`config.mk`:
```
export PLATFORM = ihp-sg13g2
export DESIGN_NAME = tx_pkt_stream
export DESIGN_NICKNAME = d
export VERILOG_FILES = /design/src/rtl/tx_pkt_stream.sv
export SDC_FILE = /design/constraint.sdc
export NUM_CORES = 1
export LEC_CHECK = 0
export ABC_AREA = 1
export BUFFER_PORTS_ARGS = -buffer_cell sg13g2_buf_4
export CORE_ASPECT_RATIO = 1.4
export CORE_UTILIZATION = 53
export DETAILED_ROUTE_END_ITERATION = 12
export PLACE_DENSITY = 0.81
export SYNTH_ARGS = -nofsm -noshare
export SYNTH_HDL_FRONTEND = slang
export SYNTH_SLANG_ARGS = --single-unit
```
`constraint.sdc`:
```
create_clock -name tx_fifo_clock -period 2.11 [get_ports tx_fifo_clock]
set_input_delay 0.1055 -clock tx_fifo_clock [delete_from_list [all_inputs] [get_ports tx_fifo_clock]]
set_output_delay 0.1055 -clock tx_fifo_clock [all_outputs]
set_load 0.02 [all_outputs]
```
`src/rtl/tx_pkt_stream.sv`:
```
// Transmit packet streamer: drains one buffered packet onto the MAC AXI4-Stream
// port through a 2-entry skid buffer, and gates packet start on received PAUSE.
module tx_pkt_stream #(
   parameter int PKT_LEN    = 1444,
   parameter int ADDR_W     = 13,
   parameter int QUANTA_CYC = 64
) (
   input  logic              tx_fifo_clock,
   input  logic              tx_fifo_resetn,
   input  logic              pkt_ready,
   output logic              rd_en,
   output logic [ADDR_W-1:0] rd_addr,
   input  logic [7:0]        rd_data,
   output logic              rd_row_data_done,
   input  logic              rx_frame_pause_req,
   input  logic [15:0]       rx_frame_req_pausetime,
   output logic [7:0]        tx_axis_tdata,
   output logic              tx_axis_tvalid,
   output logic              tx_axis_tlast,
   input  logic              tx_axis_tready
);

   typedef enum logic [1:0] {IDLE, STREAM, WAIT_LOW} state_t;

   localparam logic [ADDR_W-1:0] LEN      = ADDR_W'(PKT_LEN);
   localparam logic [ADDR_W-1:0] LAST_IDX = ADDR_W'(PKT_LEN - 1);
   localparam logic [21:0]       QCYC     = 22'(QUANTA_CYC);

   state_t            state, state_nx;
   logic [21:0]       pause_cnt;
   logic [ADDR_W-1:0] rd_cnt;
   logic [ADDR_W-1:0] tx_cnt;
   logic              dv;
   logic [1:0]        skid_cnt;
   logic [1:0][7:0]   skid;
   logic [1:0]        held_nx;
   logic              start, pop, last_pop, issue;

   // dv marks rd_data carrying last cycle's read; it is presented directly when
   // the skid is empty so byte 0 leaves two cycles after start.
   always_comb begin
      start          = (state == IDLE) & pkt_ready & (pause_cnt == 22'd0) & ~rx_frame_pause_req;
      tx_axis_tvalid = (skid_cnt != 2'd0) | dv;
      tx_axis_tdata  = (skid_cnt != 2'd0) ? skid[0] : (dv ? rd_data : 8'h00);
      tx_axis_tlast  = tx_axis_tvalid & (tx_cnt == LAST_IDX);
      pop            = tx_axis_tvalid & tx_axis_tready;
      last_pop       = pop & tx_axis_tlast;
      held_nx        = skid_cnt + {1'b0, dv} - {1'b0, pop};
      // Stored bytes plus the read about to land never exceed the skid depth.
      issue          = (state == STREAM) & (rd_cnt < LEN) & ((held_nx + {1'b0, rd_en}) < 2'd2);
   end

   always_comb begin
      state_nx = state;
      case (state)
         IDLE:     if (start) state_nx = STREAM;
         STREAM:   if (last_pop) state_nx = WAIT_LOW;
         WAIT_LOW: if (!pkt_ready) state_nx = IDLE;
         default:  state_nx = IDLE;
      endcase
   end

   always_ff @(posedge tx_fifo_clock or negedge tx_fifo_resetn) begin
      if (!tx_fifo_resetn) state <= IDLE;
      else                 state <= state_nx;
   end

   always_ff @(posedge tx_fifo_clock or negedge tx_fifo_resetn) begin
      if (!tx_fifo_resetn) begin
         rd_en            <= 1'b0;
         rd_addr          <= '0;
         rd_cnt           <= '0;
         tx_cnt           <= '0;
         dv               <= 1'b0;
         skid_cnt         <= 2'd0;
         skid             <= '0;
         rd_row_data_done <= 1'b0;
      end else begin
         rd_row_data_done <= last_pop;
         dv               <= rd_en;
         skid_cnt         <= held_nx;
         if (start) begin
            rd_en   <= 1'b1;
            rd_addr <= '0;
            rd_cnt  <= ADDR_W'(1);
            tx_cnt  <= '0;
         end else begin
            rd_en <= issue;
            if (issue) begin
               rd_addr <= rd_cnt;
               rd_cnt  <= rd_cnt + 1'b1;
            end
            if (pop) tx_cnt <= tx_cnt + 1'b1;
         end
         if (pop) skid[0] <= (skid_cnt == 2'd2) ? skid[1] : rd_data;
         else if (dv) skid[skid_cnt[0]] <= rd_data;
      end
   end

   always_ff @(posedge tx_fifo_clock or negedge tx_fifo_resetn) begin
      if (!tx_fifo_resetn)         pause_cnt <= 22'd0;
      else if (rx_frame_pause_req) pause_cnt <= {6'd0, rx_frame_req_pausetime} * QCYC;
      else if (pause_cnt != 22'd0) pause_cnt <= pause_cnt - 22'd1;
   end

endmodule

```
`ihp-sg13g2_excerpts/config.mk`:
```
# Some lines of ihp-sg13g2/config.mk
# A value set with ?= is a default, which the design's own settings replace.
export DONT_USE_CELLS += \
sg13g2_lgcp_1 \
sg13g2_sighold \
sg13g2_slgcp_1 \
sg13g2_dfrbp_2
export MIN_ROUTING_LAYER    ?= Metal2
export MAX_ROUTING_LAYER    ?= Metal5
```
`ihp-sg13g2_excerpts/tech.lef`:
```
# Some lines of ihp-sg13g2/lef/sg13g2_tech.lef
LAYER Metal2
  TYPE ROUTING ;
  DIRECTION VERTICAL ;
  PITCH 0.48 ;
  WIDTH 0.20 ;
END Metal2
LAYER Metal3
  TYPE ROUTING ;
  DIRECTION HORIZONTAL ;
  PITCH 0.42 ;
  WIDTH 0.20 ;
END Metal3
LAYER Metal4
  TYPE ROUTING ;
  DIRECTION VERTICAL ;
  PITCH 0.48 ;
  WIDTH 0.20 ;
END Metal4
LAYER Metal5
  TYPE ROUTING ;
  DIRECTION HORIZONTAL ;
  PITCH 0.42 ;
  WIDTH 0.20 ;
END Metal5
# Some lines of ihp-sg13g2/lef/sg13g2_stdcell.lef
SITE CoreSite
  CLASS CORE ;
  SIZE 0.48 BY 3.78 ;
END CoreSite
```
`ihp-sg13g2_excerpts/setRC.tcl`:
```
# Some lines of ihp-sg13g2/setRC.tcl
# kohm/um and pF/um, for estimates until the routed wires are extracted.
set_layer_rc -layer Metal2 -resistance 2.53519E-03 -capacitance 1.69121E-04
set_layer_rc -layer Metal3 -resistance 1.54329E-03 -capacitance 1.82832E-04
set_layer_rc -layer Metal4 -resistance 6.31424E-04 -capacitance 1.66454E-04
set_layer_rc -layer Metal5 -resistance 6.84051E-04 -capacitance 8.57431E-05
set_wire_rc -signal -resistance 2.07259E-03 -capacitance 1.73072E-04
set_wire_rc -clock -resistance 2.48603E-03 -capacitance 1.44812E-04
```
`ihp-sg13g2_excerpts/cells.lib`:
```
/* An excerpt, not the whole library; the values are those that the flow read. It holds, for a
   selection of cell families, the type with the most instances after synthesis of run 1. Some cells
   of the worst setup path after layout of run 1 are included. Delay tables are given for some arcs
   of that path. Of an arc's conditions, only those that set its delay on the path are kept. Other
   cells, attributes and tables are omitted. */
/* ihp-sg13g2/lib/sg13g2_stdcell_typ_1p20V_25C.lib */
library (sg13g2_stdcell_typ_1p20V_25C) {
  delay_model : table_lookup;
  capacitive_load_unit (1,pf);
  leakage_power_unit : "1pW";
  time_unit : "1ns";
  voltage_unit : "1V";
  input_threshold_pct_fall : 50;
  input_threshold_pct_rise : 50;
  nom_temperature : 25;
  nom_voltage : 1.2;
  output_threshold_pct_fall : 50;
  output_threshold_pct_rise : 50;
  slew_lower_threshold_pct_fall : 20;
  slew_lower_threshold_pct_rise : 20;
  slew_upper_threshold_pct_fall : 80;
  slew_upper_threshold_pct_rise : 80;
  operating_conditions (sg13g2_stdcell_typ_1p20V_25C) {
    process : 1;
    temperature : 25;
    voltage : 1.2;
  }
  lu_table_template (TIMING_DELAY_7x7ds1) {
    variable_1 : input_net_transition;
    variable_2 : total_output_net_capacitance;
  }
  cell (sg13g2_a22oi_1) {
    area : 10.8486;
    pin (Y) {
      direction : "output";
      function : "!((A1*A2)+(B1*B2))";
      timing () {
        related_pin : "B2";
        timing_sense : negative_unate;
        timing_type : combinational;
        when : "(A1 * !A2)";
        cell_fall (TIMING_DELAY_7x7ds1) {
          index_1 ("0.0186, 0.0966, 0.174, 0.3294, 0.6408, 1.263, 2.5074");
          index_2 ("0.001, 0.0234, 0.039, 0.0648, 0.108, 0.18, 0.3");
          values ( \
            "0.0346027, 0.128508, 0.192537, 0.297978, 0.474808, 0.768829, 1.25867", \
            "0.0598503, 0.170419, 0.23514, 0.340913, 0.517417, 0.811947, 1.30177", \
            "0.0741788, 0.206527, 0.275347, 0.382694, 0.559502, 0.853616, 1.34394", \
            "0.0935818, 0.263053, 0.343488, 0.461037, 0.642365, 0.936887, 1.42612", \
            "0.1207, 0.346919, 0.449692, 0.590871, 0.795374, 1.10384, 1.59528", \
            "0.156251, 0.466003, 0.601299, 0.786018, 1.0386, 1.39681, 1.92503", \
            "0.202641, 0.623543, 0.812434, 1.06019, 1.39482, 1.84742, 2.47895" \
          );
        }
      }
    }
    pin (A1) {
      direction : "input";
      capacitance : 0.00310361;
      rise_capacitance : 0.00308057;
      fall_capacitance : 0.00312665;
    }
    pin (A2) {
      direction : "input";
      capacitance : 0.00309569;
      rise_capacitance : 0.00314706;
      fall_capacitance : 0.00304433;
    }
    pin (B1) {
      direction : "input";
      capacitance : 0.00303787;
      rise_capacitance : 0.00317505;
      fall_capacitance : 0.0029007;
    }
    pin (B2) {
      direction : "input";
      capacitance : 0.00301539;
      rise_capacitance : 0.00307879;
      fall_capacitance : 0.002952;
    }
  }
  cell (sg13g2_dfrbpq_1) {
    area : 48.9888;
    cell_leakage_power : 510.516;
    pin (Q) {
      direction : "output";
      function : "IQ";
    }
    pin (CLK) {
      direction : "input";
      capacitance : 0.00276968;
      rise_capacitance : 0.00296935;
      fall_capacitance : 0.00253673;
    }
    pin (D) {
      direction : "input";
      capacitance : 0.00141962;
      rise_capacitance : 0.00140953;
      fall_capacitance : 0.00142972;
    }
    pin (RESET_B) {
      direction : "input";
      capacitance : 0.00508666;
      rise_capacitance : 0.00509659;
      fall_capacitance : 0.00507838;
    }
    ff (IQ,IQN) {
      clear : "RESET_B'";
      clocked_on : "CLK";
      next_state : "D";
    }
  }
  cell (sg13g2_inv_1) {
    area : 5.4432;
    cell_leakage_power : 63.0032;
    pin (Y) {
      direction : "output";
      function : "!(A)";
    }
    pin (A) {
      direction : "input";
      capacitance : 0.00286745;
      rise_capacitance : 0.0029192;
      fall_capacitance : 0.00281571;
    }
  }
  cell (sg13g2_nand2_1) {
    area : 7.2576;
    cell_leakage_power : 81.2456;
    pin (Y) {
      direction : "output";
      function : "!(A*B)";
    }
    pin (A) {
      direction : "input";
      capacitance : 0.00288593;
      rise_capacitance : 0.00292764;
      fall_capacitance : 0.00284422;
    }
    pin (B) {
      direction : "input";
      capacitance : 0.00297812;
      rise_capacitance : 0.00309603;
      fall_capacitance : 0.0028602;
    }
  }
  cell (sg13g2_nand4_1) {
    area : 10.8864;
    pin (Y) {
      direction : "output";
      function : "!(A*B*C*D)";
      timing () {
        related_pin : "A";
        timing_sense : negative_unate;
        timing_type : combinational;
        cell_fall (TIMING_DELAY_7x7ds1) {
          index_1 ("0.0186, 0.0966, 0.174, 0.3294, 0.6408, 1.263, 2.5074");
          index_2 ("0.001, 0.0234, 0.039, 0.0648, 0.108, 0.18, 0.3");
          values ( \
            "0.0571422, 0.23621, 0.358715, 0.560983, 0.899797, 1.46363, 2.40448", \
            "0.0832838, 0.269501, 0.392465, 0.595222, 0.934148, 1.49842, 2.43911", \
            "0.101703, 0.302745, 0.426483, 0.629321, 0.968394, 1.53301, 2.47339", \
            "0.128065, 0.362824, 0.492718, 0.69756, 1.03638, 1.60097, 2.54196", \
            "0.166688, 0.458366, 0.607765, 0.829731, 1.17673, 1.74079, 2.68016", \
            "0.222943, 0.598115, 0.783269, 1.04512, 1.43144, 2.02012, 2.9652", \
            "0.306275, 0.798252, 1.03454, 1.36326, 1.83016, 2.50546, 3.51282" \
          );
        }
      }
    }
    pin (A) {
      direction : "input";
      capacitance : 0.00287103;
      rise_capacitance : 0.00290247;
      fall_capacitance : 0.00283958;
    }
    pin (B) {
      direction : "input";
      capacitance : 0.00301034;
      rise_capacitance : 0.00310698;
      fall_capacitance : 0.00291369;
    }
    pin (C) {
      direction : "input";
      capacitance : 0.00302907;
      rise_capacitance : 0.00313842;
      fall_capacitance : 0.00291972;
    }
    pin (D) {
      direction : "input";
      capacitance : 0.00299934;
      rise_capacitance : 0.00312127;
      fall_capacitance : 0.00287742;
    }
  }
  cell (sg13g2_nor2_1) {
    area : 7.2576;
    cell_leakage_power : 82.9235;
    pin (Y) {
      direction : "output";
      function : "!(A+B)";
    }
    pin (A) {
      direction : "input";
      capacitance : 0.00304068;
      rise_capacitance : 0.00301218;
      fall_capacitance : 0.00306918;
    }
    pin (B) {
      direction : "input";
      capacitance : 0.00291906;
      rise_capacitance : 0.00299277;
      fall_capacitance : 0.00284534;
    }
  }
  cell (sg13g2_nor4_2) {
    area : 21.7728;
    pin (Y) {
      direction : "output";
      function : "!(A+B+C+D)";
      timing () {
        related_pin : "D";
        timing_sense : negative_unate;
        timing_type : combinational;
        cell_rise (TIMING_DELAY_7x7ds1) {
          index_1 ("0.0186, 0.0966, 0.174, 0.3294, 0.6408, 1.263, 2.5074");
          index_2 ("0.001, 0.0468, 0.078, 0.1296, 0.216, 0.36, 0.6");
          values ( \
            "0.0622659, 0.339914, 0.524625, 0.829638, 1.33947, 2.18925, 3.60652", \
            "0.0865372, 0.365531, 0.550956, 0.856861, 1.36738, 2.21835, 3.6346", \
            "0.10441, 0.392836, 0.578081, 0.88404, 1.39485, 2.24543, 3.66182", \
            "0.129409, 0.45039, 0.636735, 0.941819, 1.453, 2.30386, 3.72115", \
            "0.166101, 0.55329, 0.753328, 1.06395, 1.57442, 2.42375, 3.84058", \
            "0.220015, 0.705173, 0.942359, 1.28658, 1.81679, 2.66525, 4.07752", \
            "0.301002, 0.919793, 1.21571, 1.63282, 2.23821, 3.14494, 4.57077" \
          );
        }
      }
    }
    pin (A) {
      direction : "input";
      capacitance : 0.00575888;
      rise_capacitance : 0.00569235;
      fall_capacitance : 0.0058254;
    }
    pin (B) {
      direction : "input";
      capacitance : 0.00571716;
      rise_capacitance : 0.00569981;
      fall_capacitance : 0.0057345;
    }
    pin (C) {
      direction : "input";
      capacitance : 0.00567206;
      rise_capacitance : 0.00570015;
      fall_capacitance : 0.00564397;
    }
    pin (D) {
      direction : "input";
      capacitance : 0.00553397;
      rise_capacitance : 0.00571868;
      fall_capacitance : 0.00534926;
    }
  }
}
```
# == The excerpt's cells in the synthesized netlist of run 1 ==
# synth_cell_usage
cell_type,count,total_area_um2
dfrbpq_1,84,4115.1
nand2_1,75,544.3
inv_1,65,353.8
nor2_1,64,464.5
nand4_1,6,65.3
a22oi_1,4,43.4
nor4_2,1,21.8
types not in the excerpt (28),215,2255.3
all cells,514,7863.5

# == Worst setup path after layout of run 1, arc by arc ==
# With extracted wires. A load is pins plus wire; the timer also models wire resistance, so a delay can differ from the table's value at that load.
# layout_path_start
kind,register -> register
launch_clk_at_ns,0.2955
# layout_arcs
cell_type,pins,edges,input_wire_delay_ns,input_slew_ns,fanout,load_pF,cell_delay_ns
dfrbpq_1,CLK to Q,rise to fall,0.0000,0.0284,3,0.0192,0.2034
nor2_2,A to Y,fall to rise,0.0002,0.0667,3,0.0142,0.0958
nand3_1,A to Y,rise to fall,0.0001,0.0784,4,0.0213,0.1946
nor4_2,D to Y,fall to rise,0.0003,0.1965,4,0.0179,0.2159
nand4_1,A to Y,rise to fall,0.0003,0.2170,2,0.0112,0.2046
nor2_2,B to Y,fall to rise,0.0002,0.1762,1,0.0081,0.0940
nand2_2,A to Y,rise to fall,0.0001,0.0749,5,0.0251,0.1035
a21oi_1,A1 to Y,fall to rise,0.0002,0.0913,2,0.0133,0.1466
a22oi_1,B2 to Y,rise to fall,0.0002,0.1441,1,0.0032,0.0805
dlygate4sd3_1,A to X,fall to fall,0.0000,0.0690,1,0.0016,0.3891
# layout_path_end
t_arrival_ns,2.0251
required_ns,2.2941
slack_ns,0.2691

==> results of run 1 <==
==> path summary, 6_finish.rpt <==
kind                                            start                         to  slack (ps)
setup / recovery             pause_cnt[1]$_DFFE_PN0P_  pause_cnt[11]$_DFFE_PN0P_         270
hold / removal                         tx_fifo_resetn     rd_addr[0]$_DFFE_PN0P_          20
setup reg to reg             pause_cnt[1]$_DFFE_PN0P_  pause_cnt[11]$_DFFE_PN0P_         270
hold reg to reg                       rd_en$_DFF_PN0_               dv$_DFF_PN0_         250
max in group asynchronous              tx_fifo_resetn  pause_cnt[13]$_DFFE_PN0P_        1400
min in group tx_fifo_clock  rx_frame_req_pausetime[1]   pause_cnt[7]$_DFFE_PN0P_          20
==> power groups by stage <==
| stage | combinational [uW] | clock, uW | sequential, uW |
|---|---|---|---|
| 2_1_floorplan | 552 | 0 | 2490 |
| 3_3_place_gp | 844 | 0 | 2500 |
| 3_5_place_dp | 863 | 0 | 2510 |
| 4_1_cts | 894 | 1680 | 2490 |
| 5_1_grt | 995 | 1750 | 2510 |
| 6_report | 899 | 1670 | 2490 |
==> state kept, by name, indices dropped and copies added, names as in the netlist <==
| signal | flops |
|---|---|
| rd_cnt | 13 |
| dv | 1 |
| rd_en | 1 |
| rd_row_data_done | 1 |
| pause_cnt | 22 |
| skid_cnt | 2 |
| tx_cnt | 13 |
| state | 2 |
| rd_addr | 13 |
| skid | 16 |
==> routing by layer <==
layer | share of wire, % | track usage (%)
Metal2 | 60 | 25.6
Metal3 | 36 | 10.5
Metal4 | 3.6 | 0.174
Metal5 | 0 | 0
==> stage by stage <==
step | hold WS, ps | area [um^2]
2_1_floorplan | 203 | 7860
3_3_place_gp | 253 | 8690
3_5_place_dp | 247 | 8690
4_1_cts | 3.48 | 9830
5_1_grt | 3.03 | 9880
6_report | 15.7 | 9880
==> cell usage after synthesis <==
| library cell | instances |
|---|---|
| sg13g2_nor4_1 | 1 |
| sg13g2_buf_16 | 2 |
| sg13g2_xnor2_1 | 10 |
| sg13g2_inv_4 | 1 |
| sg13g2_a22oi_1 | 4 |
| sg13g2_nor4_2 | 1 |
| sg13g2_inv_2 | 1 |
| sg13g2_or2_1 | 1 |
| sg13g2_nor2b_1 | 4 |
| sg13g2_inv_1 | 65 |
| sg13g2_a221oi_1 | 3 |
| sg13g2_a21oi_1 | 48 |
| sg13g2_buf_2 | 2 |
| sg13g2_nand3_1 | 36 |
| sg13g2_o21ai_1 | 27 |
| sg13g2_nand2_2 | 5 |
| sg13g2_buf_8 | 1 |
| sg13g2_buf_1 | 11 |
| sg13g2_nor3_1 | 18 |
| sg13g2_nand2_1 | 75 |
| sg13g2_and3_1 | 5 |
| sg13g2_nor2b_2 | 1 |
| sg13g2_xor2_1 | 5 |
| sg13g2_nand4_1 | 6 |
| sg13g2_nand3b_1 | 1 |
| sg13g2_and2_1 | 2 |
| sg13g2_inv_8 | 1 |
| sg13g2_nor2_2 | 8 |
| sg13g2_a21o_1 | 2 |
| sg13g2_dfrbpq_1 | 84 |
| sg13g2_nand2b_1 | 6 |
| sg13g2_a21oi_2 | 9 |
| sg13g2_nor2_1 | 64 |
| sg13g2_nor3_2 | 1 |
| sg13g2_buf_4 | 3 |
==> final cells by class <==
| class | instances | area share [%] |
|---|---|---|
| sequential | 84 | 41.6 |
| clock inverter | 12 | 0.661 |
| inverter | 68 | 3.95 |
| multi-input combinational | 343 | 31.4 |
| timing repair buffer | 119 | 14.8 |
| clock buffer | 17 | 7.58 |
==> cell families after synthesis <==
group,synth area share (%)
flip-flops,52.3
AND/OR/NAND/NOR,24.9
XOR/XNOR,2.77
buffers and inverters,8.21
AO/OA/AOI/OAI,11.7
==> what timing repair did <==
| action | in CTS | in global routing |
|---|---|---|
| hold buffers | 20 | 3 |
| endpoints found under the setup margin | 0 | 0 |
| hold endpoints to repair | 18 | 3 |
==> flow_summary_export.csv, run 1 <==
group,metric,value,unit
run_status,run_status,"finished, violations left",
run_status,violations,"max-fanout violations",
timing,post-route-period-util,87.2,%
timing,timing.clock.skew,7.00,ps
setup_path,worst-endpoint-required,2290,ps
clock_tree,cts.root.buffer_cell,"sg13g2_buf_8",
layout,antennaDiodeCount,0,
logic_synthesis,synthesis.yosys.warnings,1,
grt,number_of_global_route_vias_before_repair,3799,
logic_synthesis,ys_top_cells_by_area,"sg13g2_dfrbpq_1 (52%), sg13g2_nand2_1 (6.9%), sg13g2_nor2_1 (5.9%), sg13g2_a21oi_1 (5.5%), sg13g2_inv_1 (4.5%)",
floorplan,die_w,138,um
placed_design,port_buffers,53,
setup_path,cpLargestDelayFamily,"simple AND/OR/NAND/NOR gates",
logic_synthesis,cell_count_after_synthesis,514,
clock_tree,postCtsResizedCells,0,
setup_path,library_cell_appearing_most_often_on_the_critical_path,"sg13g2_nor2_2",
placed_design,place_worst_setup_slack,361,ps
logic_synthesis,ys_seq_area_share,52.3,%
routing,detailedRoute.firstIterationViolations,257,
layout,filler_cell_count,659,
power,p_switching,1100,uW
setup_path,critical_path.n_buffers_inverters,1,
timing,worst_slack,269,ps
setup_path,worst-setup-path-type,"flop to flop",
timing,final_setup_tns,0,ps
logic_synthesis,yosysTopAreaCell,"sg13g2_dfrbpq_1",
power,p_per_area,512,mW/mm^2
routing,postRouteAntennaNets,0,
layout,most-common-layout-cells,"sg13g2_dfrbpq_1 (84), sg13g2_inv_1 (77), sg13g2_nand2_1 (75)",
clock_tree,cts.sink_count,84,
setup_path,timing.critical_path.to_type,"flop",
floorplan,initial_utilization,55.0,%
power,share_comb_of_total_power,17.8,%
clock_tree,number_of_buffers_between_clock_root_and_the_deepest_sink,2,
grt,globalRouteOverflowTotal,0,
floorplan,fp.dieArea,0.0247,mm^2
floorplan,floorplan.rows,37,
routing,route.metal3.wl,5210,um
clock_tree,h_tree_level_count,4,
clock_tree,clk_pin_slew_worst_paths,30,ps
setup_path,critical_path.cell_chain,"nor2_2 > nand3_1 > nor4_2 > nand4_1 > nor2_2 > nand2_2 > a21oi_1 > a22oi_1 > dlygate4sd3_1",
setup_path,cp_max_fo,5,
layout,num-nets-final,662,
power,finalPower,5060,uW
grt,grt_pass1_wl,23600,um
timing,max-slew-margin-rel,83.1,%
timing,final_hold_viol_count,0,
power,power.share.sequential,49.3,%
placed_design,placed_cells_incl_taps,591,
timing,grt_setup_unrepaired,"false",
power,power_report.internal_total,3960,uW
timing,worst-slew-pin-transition,423,ps
power,p_sw_share,21.7,%
routing,route.vias.total,3769,
grt,pin_count_of_the_biggest_net_entering_global_routing,17,
logic_synthesis,post_synth_num_cell_types,35,
setup_path,cp_slowest_stage_delay,390,ps
logic_synthesis,yosysTopAreaCellShare,52.3,%
layout,final_common_cell,"sg13g2_dfrbpq_1",
routing,drt-metal2-wl,8720,um
power,power_leakage,0.354,uW
timing,report.final.slew_viol_count,0,
routing,avgViaCountPerCell,5.86,
setup_path,crit_arrival,2030,ps
setup_path,reg2regPathDepth,9,
logic_synthesis,syn_avg_cell_area,15.3,um^2
layout,area_growth,25.7,%
logic_synthesis,synth.cell_area,0.00786,mm^2
grt,initial_antenna_violation_count,0,
routing,drc_errors,0,
floorplan,tapCellCount,0,
floorplan,io_pins,54,
routing,wl,14400,um
layout,layout.area.seq,0.00412,mm^2
logic_synthesis,synth_seq_cells,84,
clock_tree,tritoncts,"built",
power,vdd_ir_drop_max,11100,uV
clock_tree,clk_latency,300,ps
grt,groute.usage.overall,8.52,%
floorplan,die_height,179,um
routing,drt-pass1-iter-count,4,
layout,post-route-util,69.1,%
clock_tree,post-cts-setup-buffers,0,
layout,post_layout_nonfiller_instances,643,
setup_path,cp_num_cells,9,
timing,timing.final.crit_period,1840,ps
hold_path,worstHoldPathType,"input port to asynchronous set/reset pin",
placed_design,post-dp-hpwl,10600,um
layout,multi_input_area,0.00310,mm^2
floorplan,core_area,0.0143,mm^2
routing,dr_wl_metal4,517,um
timing,report.final.setup_viol,0,
setup_path,timing.critical_path.from_type,"flop",
clock_tree,cts_inserted_buffers,17,
layout,layout-drive-gt1-share,15.6,%
placed_design,globalplace.congestion,0.473,
logic_synthesis,synth_nets,543,
setup_path,critical-path-slowest-cell,"sg13g2_dlygate4sd3_1",
power,power.share.clock,32.9,%
routing,wire_per_inst,22.5,um
timing,fanout_violations,1,
run,drv.max_cap_violation_count,0,
timing,max_clock_freq,0.543,GHz
(Power assumes the default switching activity.)
==> inputs of run 2 (changes only) <==
BUFFER_PORTS_ARGS = -buffer_cell sg13g2_buf_2   (was -buffer_cell sg13g2_buf_4)
==> flow_summary_export.csv, run 2 (synthesized netlist as in run 1, its figures left out) <==
group,metric,value,unit
layout,area_growth,20.1,%
layout,multi_input_area,0.00310,mm^2
setup_path,cp_slowest_stage_delay,210,ps
timing,final_hold_viol_count,0,
floorplan,fp.dieArea,0.0247,mm^2
routing,detailedRoute.firstIterationViolations,238,
clock_tree,h_tree_level_count,4,
layout,layout.area.seq,0.00412,mm^2
power,p_per_area,528,mW/mm^2
setup_path,cp_max_fo,7,
layout,biggestRegsByFlops,"pause_cnt: 22 flops, skid: 16 flops",
layout,most-common-layout-cells,"sg13g2_dfrbpq_1 (84), sg13g2_inv_1 (77), sg13g2_nand2_1 (75)",
floorplan,core_area,0.0143,mm^2
power,vdd_ir_drop_max,3950,uV
layout,layout-drive-gt1-share,15.5,%
timing,timing.clock.skew,11.5,ps
grt,number_of_global_route_vias_before_repair,3698,
timing,max_clock_freq,0.556,GHz
clock_tree,postCtsResizedCells,0,
timing,timing.final.crit_period,1800,ps
routing,wl,14400,um
setup_path,critical-path-slowest-cell,"sg13g2_dfrbpq_1",
routing,postRouteAntennaNets,0,
floorplan,tapCellCount,0,
grt,grtUsagemetal4,0,%
routing,route.vias.total,3766,
setup_path,library_cell_appearing_most_often_on_the_critical_path,"sg13g2_nor2_2",
clock_tree,clk_latency,300,ps
setup_path,timing.critical_path.to_type,"flop",
setup_path,crit_path_start,"pause_cnt[1]$_DFFE_PN0P_",
floorplan,initial_utilization,55.0,%
layout,num-nets-final,653,
layout,filler_cell_count,712,
clock_tree,cts.root.buffer_cell,"sg13g2_buf_8",
setup_path,reg2reg_from,"pause_cnt[1]$_DFFE_PN0P_",
timing,hold_ws,15.5,ps
power,power_leakage,0.368,uW
timing,report.final.setup_viol,0,
grt,initial_antenna_violation_count,0,
setup_path,worst-setup-path-type,"flop to flop",
clock_tree,post-cts-setup-buffers,0,
grt,pin_count_of_the_biggest_net_entering_global_routing,17,
run_status,violations,"max-fanout violations",
floorplan,io_pins,54,
routing,drc_errors,0,
timing,grt_setup_unrepaired,"false",
grt,groute.layer.metal2.usage,24.9,%
layout,registers.top_by_ff_count,"pause_cnt",
timing,post-route-period-util,85.3,%
placed_design,globalplace.congestion,0.473,
setup_path,critical_path.cell_chain,"nor2_2 > nand3_1 > nor4_2 > nand4_1 > nor2_2 > nand2_2 > nor2_2 > nand2_2 > inv_8 > buf_1 > a21oi_1",
timing,max-slew-margin-rel,83.8,%
run_status,run_status,"finished, violations left",
clock_tree,number_of_buffers_between_clock_root_and_the_deepest_sink,2,
floorplan,die_height,179,um
timing,final_setup_tns,0,ps
run,drv.max_cap_violation_count,0,
hold_path,hold_path_startpoint,"pkt_ready",
grt,globalRouteOverflowTotal,0,
clock_tree,cts_inserted_buffers,17,
clock_tree,cts.sink_count,84,
clock_tree,tritoncts,"built",
layout,antennaDiodeCount,0,
setup_path,worst-endpoint-required,2290,ps
clock_tree,clk_pin_slew_worst_paths,30,ps
hold_path,hold_path_depth,3,
setup_path,crit_arrival,1980,ps
grt,grt.metal3_usage,10.5,%
grt,grt_pass1_wl,23300,um
routing,avgViaCountPerCell,5.94,
routing,wire_per_inst,22.7,um
timing,worst-slew-pin-transition,406,ps
layout,final_common_cell,"sg13g2_dfrbpq_1",
floorplan,floorplan.rows,37,
placed_design,port_buffers,53,
placed_design,post-dp-hpwl,10700,um
grt,grt-busiest-layer,"Metal2",
timing,fanout_violations,1,
hold_path,worstHoldPathType,"input port to flop",
layout,largest_register_ffs,22,
setup_path,timing.critical_path.from_type,"flop",
setup_path,reg2regPathDepth,11,
routing,drt-pass1-iter-count,4,
grt,groute.usage.overall,8.33,%
floorplan,die_w,138,um
timing,report.final.slew_viol_count,0,
[run 2: cell types whose count changed in the layout (fill, tap and decap cells not counted)]
cell / before / now
sg13g2_buf_1: 41 / 43
sg13g2_buf_2: 2 / 53
sg13g2_buf_4: 53 / 0
sg13g2_dlygate4sd3_1: 23 / 14
[run 2: power breakdown]
part / total (uW) / internal (uW) / switching, uW
Clock: 1660 / 1150 / 514
Combinational: 825 / 325 / 500
Sequential: 2490 / 2410 / 78.6
Total: 4980 / 3890 / 1090
[run 2: critical path, delay by kind of cell (launching register included)]
family / cells / cell delay (ps)
simple gates: 8 / 1150
buf+inv: 2 / 230
flops: 1 / 210
compound gates: 1 / 70
[run 2: per-stage QoR]
step	utilization (%)	cell area, um^2	total power (uW)	cells	setup WS (ps)
CTS	65.8	9410	5000	632	286
finish	66.0	9440	4980	634	311
detailed placement	58.7	8400	3310	591	340
global route	66.0	9440	5180	634	142
floorplan	-	7860	3040	514	594
global placement	58.7	8400	3270	591	462
[run 2: metal layers]
metal / wire length [um] / part of all wire (%)
Metal5: 0 / 0
Metal4: 544 / 3.8
Metal2: 8730 / 61
Metal3: 5130 / 36
[run 2: worst paths after layout]
kind	slack, ps	endpoint
worst max-delay path	310	rd_addr[1]$_DFFE_PN0P_
worst min-delay path	20	state[1]$_DFFE_PN0P_
worst max register to register	310	rd_addr[1]$_DFFE_PN0P_
worst min register to register	250	dv$_DFF_PN0_
max in group asynchronous	1340	pause_cnt[7]$_DFFE_PN0P_
min in group asynchronous	60	tx_cnt[7]$_DFFE_PN0P_
[run 2: repair_timing]
action                                  CTS  global route
hold buffers                             12             2
endpoints found under the setup margin    0             0
hold endpoints to repair                 12             2
[run 2: cell type report]
| cell class | instances | share of cell area, % |
|---|---|---|
| flip-flops and latches | 84 | 43.6 |
| multi-input cells | 343 | 32.9 |
| repair buffers | 110 | 10.8 |
| clock buffers | 17 | 7.93 |
| inverters | 68 | 4.13 |
| clock inverters | 12 | 0.692 |
==> inputs of run 3 (changes only) <==
--- a/config.mk
+++ b/config.mk
@@ -7,3 +7,2 @@
 export LEC_CHECK = 0
-export ABC_AREA = 1
 export BUFFER_PORTS_ARGS = -buffer_cell sg13g2_buf_2
==> constraint.sdc (replaced) <==
create_clock -name tx_fifo_clock -period 2.11 [get_ports tx_fifo_clock]
set_input_delay 0.3165 -clock tx_fifo_clock [delete_from_list [all_inputs] [get_ports tx_fifo_clock]]
set_output_delay 0.3165 -clock tx_fifo_clock [all_outputs]
set_load 0.02 [all_outputs]
==> flow_summary_export.csv, run 3 <==
group,metric,value,unit
run_status,violations,"max-fanout violations",
floorplan,tapCellCount,0,
logic_synthesis,post_synth_num_cell_types,38,
layout,largest_register_ffs,22,
grt,globalRouteOverflowTotal,0,
floorplan,core_area,0.0156,mm^2
clock_tree,postCtsResizedCells,0,
clock_tree,clk_latency,290,ps
setup_path,crit_arrival,1860,ps
setup_path,timing.critical_path.from_type,"flop",
grt,initial_antenna_violation_count,0,
hold_path,worst_hold_path.endpoint,"pause_cnt[21]$_DFFE_PN0P_",
clock_tree,h_tree_level_count,4,
floorplan,floorplan.rows,39,
clock_tree,post-cts-setup-buffers,0,
placed_design,detailed_place.area,0.00866,mm^2
layout,num-nets-final,593,
routing,wire_per_inst,24.7,um
setup_path,r2r_slack,420,ps
layout,postLayoutCellArea,0.00947,mm^2
hold_path,worstHoldPathType,"input port to flop",
routing,detailedRoute.firstIterationViolations,246,
run_status,run_status,"finished, violations left",
layout,biggestRegsByFlops,"pause_cnt: 22 flops, skid: 16 flops",
setup_path,critical_path.cell_chain,"or4_2 > nor4_2 > and4_1 > buf_1 > buf_1 > nor2b_1 > mux2_1",
routing,drt-pass1-iter-count,4,
routing,drt-metal2-wl,8120,um
timing,worst-slew-pin-transition,409,ps
timing,report.final.slew_viol_count,0,
layout,antennaDiodeCount,0,
logic_synthesis,yosysTopAreaCellShare,48.7,%
layout,final_common_cell,"sg13g2_dfrbpq_1",
timing,max-slew-margin-rel,83.7,%
timing,report.final.setup_viol,0,
logic_synthesis,synthesis.yosys.warnings,1,
timing,final_hold_viol_count,0,
setup_path,reg2regPathDepth,7,
setup_path,cp_slowest_stage_delay,320,ps
placed_design,place_worst_setup_slack,390,ps
clock_tree,cts.root.buffer_cell,"sg13g2_buf_8",
grt,grt_pass1_wl,23200,um
routing,route.vias.total,3682,
floorplan,fp.dieArea,0.0261,mm^2
routing,postRouteAntennaNets,0,
timing,grt_setup_unrepaired,"false",
logic_synthesis,ys_top_cells_by_count,"sg13g2_dfrbpq_1 (84), sg13g2_nor2_1 (55), sg13g2_o21ai_1 (35), sg13g2_mux2_1 (34)",
clock_tree,total_of_hold_buffers_inserted_after_clock_tree_synthesis,0,
timing,final_setup_tns,0,ps
layout,registers.top_by_ff_count,"pause_cnt",
grt,groute.usage.overall,7.81,%
logic_synthesis,yosysTopAreaCell,"sg13g2_dfrbpq_1",
timing,max_clock_freq,0.593,GHz
floorplan,initial_utilization,54.0,%
grt,number_of_global_route_vias_before_repair,3591,
placed_design,port_buffers,53,
logic_synthesis,ys_seq_area_share,48.7,%
timing,post-route-period-util,79.9,%
placed_design,globalplace.congestion,0.498,
timing,worst_slack,425,ps
clock_tree,tritoncts,"built",
routing,wl,14200,um
setup_path,critical-path-slowest-cell,"sg13g2_and4_1",
timing,timing.clock.skew,8.41,ps
hold_path,hold_path_startpoint,"rx_frame_req_pausetime[15]",
hold_path,hold_path_depth,3,
setup_path,reg2reg_from,"pause_cnt[15]$_DFFE_PN0P_",
routing,drc_errors,0,
setup_path,library_cell_appearing_most_often_on_the_critical_path,"sg13g2_buf_1",
logic_synthesis,synth_nets,518,
layout,layout-drive-gt1-share,15.5,%
logic_synthesis,syn_avg_cell_area,17.3,um^2
logic_synthesis,synth_seq_cells,84,
layout,most-common-layout-cells,"sg13g2_dfrbpq_1 (84), sg13g2_nor2_1 (55), sg13g2_buf_2 (53)",
timing,fanout_violations,1,
power,power_leakage,0.450,uW
clock_tree,cts.sink_count,84,
power,p_per_area,421,mW/mm^2
floorplan,die_w,142,um
layout,area_growth,12.2,%
routing,dr_wl_metal4,478,um
clock_tree,cts_inserted_buffers,17,
setup_path,cp_max_fo,8,
routing,avgViaCountPerCell,6.41,
grt,pin_count_of_the_biggest_net_entering_global_routing,17,
logic_synthesis,synth.most_common_cell,"sg13g2_dfrbpq_1",
floorplan,die_height,184,um
placed_design,post-dp-hpwl,10700,um
setup_path,worst-setup-path-type,"flop to flop",
setup_path,timing.critical_path.to_type,"flop",
power,vdd_ir_drop_max,11900,uV
layout,filler_cell_count,783,
logic_synthesis,cell_count_after_synthesis,489,
logic_synthesis,ys_dominant_reg_cell,"sg13g2_dfrbpq_1",
routing,route.metal3.wl,5560,um
logic_synthesis,synth.cell_area,0.00845,mm^2
timing,timing.final.crit_period,1690,ps
floorplan,io_pins,54,
logic_synthesis,ys_top_cells_by_area,"sg13g2_dfrbpq_1 (49%), sg13g2_mux2_1 (7.3%), sg13g2_nor2_1 (4.7%), sg13g2_o21ai_1 (3.8%), sg13g2_nand3_1 (2.7%)",
setup_path,r2r-end,"rd_addr[6]$_DFFE_PN0P_",
run,drv.max_cap_violation_count,0,
clock_tree,number_of_buffers_between_clock_root_and_the_deepest_sink,2,
clock_tree,clk_pin_slew_worst_paths,30,ps
setup_path,worst-endpoint-required,2280,ps
run 3: per-layer routing:
metal	part of all wire [%]	global-route usage [%]	vias to the layer above
Metal3	39	10.8	89
Metal4	3.4	0.0705	2
Metal2	57	21.5	1676
Metal1	-	-	1915
Metal5	0.049	0	-
run 3: kinds of logic after synthesis:
kind of cell | synth area share [%]
AOI/OAI and AO/OA | 8.29
and+or+nand+nor | 25.2
buffers and inverters | 7.99
xor gates and xnor gates | 2.23
DFF | 48.7
muxes | 7.54
run 3: cell type report:
class,count,area [um^2],area share [%]
multi-input cells,346,3660,38.6
inverters,24,131,1.38
clock inverters,12,65.3,0.690
clock buffers,17,749,7.91
repair buffers,91,757,7.99
flip-flops and latches,84,4120,43.4
run 3: worst max path at each step:
stage,start,endpoint,slack (ps),cells after the start
floorplan,tx_axis_tready,rd_addr[8]$_DFFE_PN0P_,840,7
global placement,tx_axis_tready,rd_addr[7]$_DFFE_PN0P_,450,8
detailed placement,tx_axis_tready,rd_addr[8]$_DFFE_PN0P_,390,8
CTS,pause_cnt[15]$_DFFE_PN0P_,rd_addr[6]$_DFFE_PN0P_,440,7
global route,pause_cnt[15]$_DFFE_PN0P_,rd_addr[6]$_DFFE_PN0P_,350,7
finish,pause_cnt[15]$_DFFE_PN0P_,rd_addr[6]$_DFFE_PN0P_,420,7
run 3: worst max-delay path, delay by kind of cell (launching register included):
kind,cells,cell delay (ps)
simple gates,4,880
mux,1,130
flops,1,210
buf+inv,2,360
run 3: stage by stage:
stage	std cells	total power, uW	util [%]	hold slack [ps]
6_report	574	3990	60.6	187
5_1_grt	574	4100	60.6	159
4_1_cts	574	4020	60.6	170
3_5_place_dp	545	2350	55.4	267
3_3_place_gp	545	2350	55.4	267
2_1_floorplan	489	2290	-	275
run 3: report_power, final:
part	total [uW]	switching, uW	internal [uW]
registers	2200	25.4	2170
logic	140	78.5	61.6
clock network	1660	506	1150
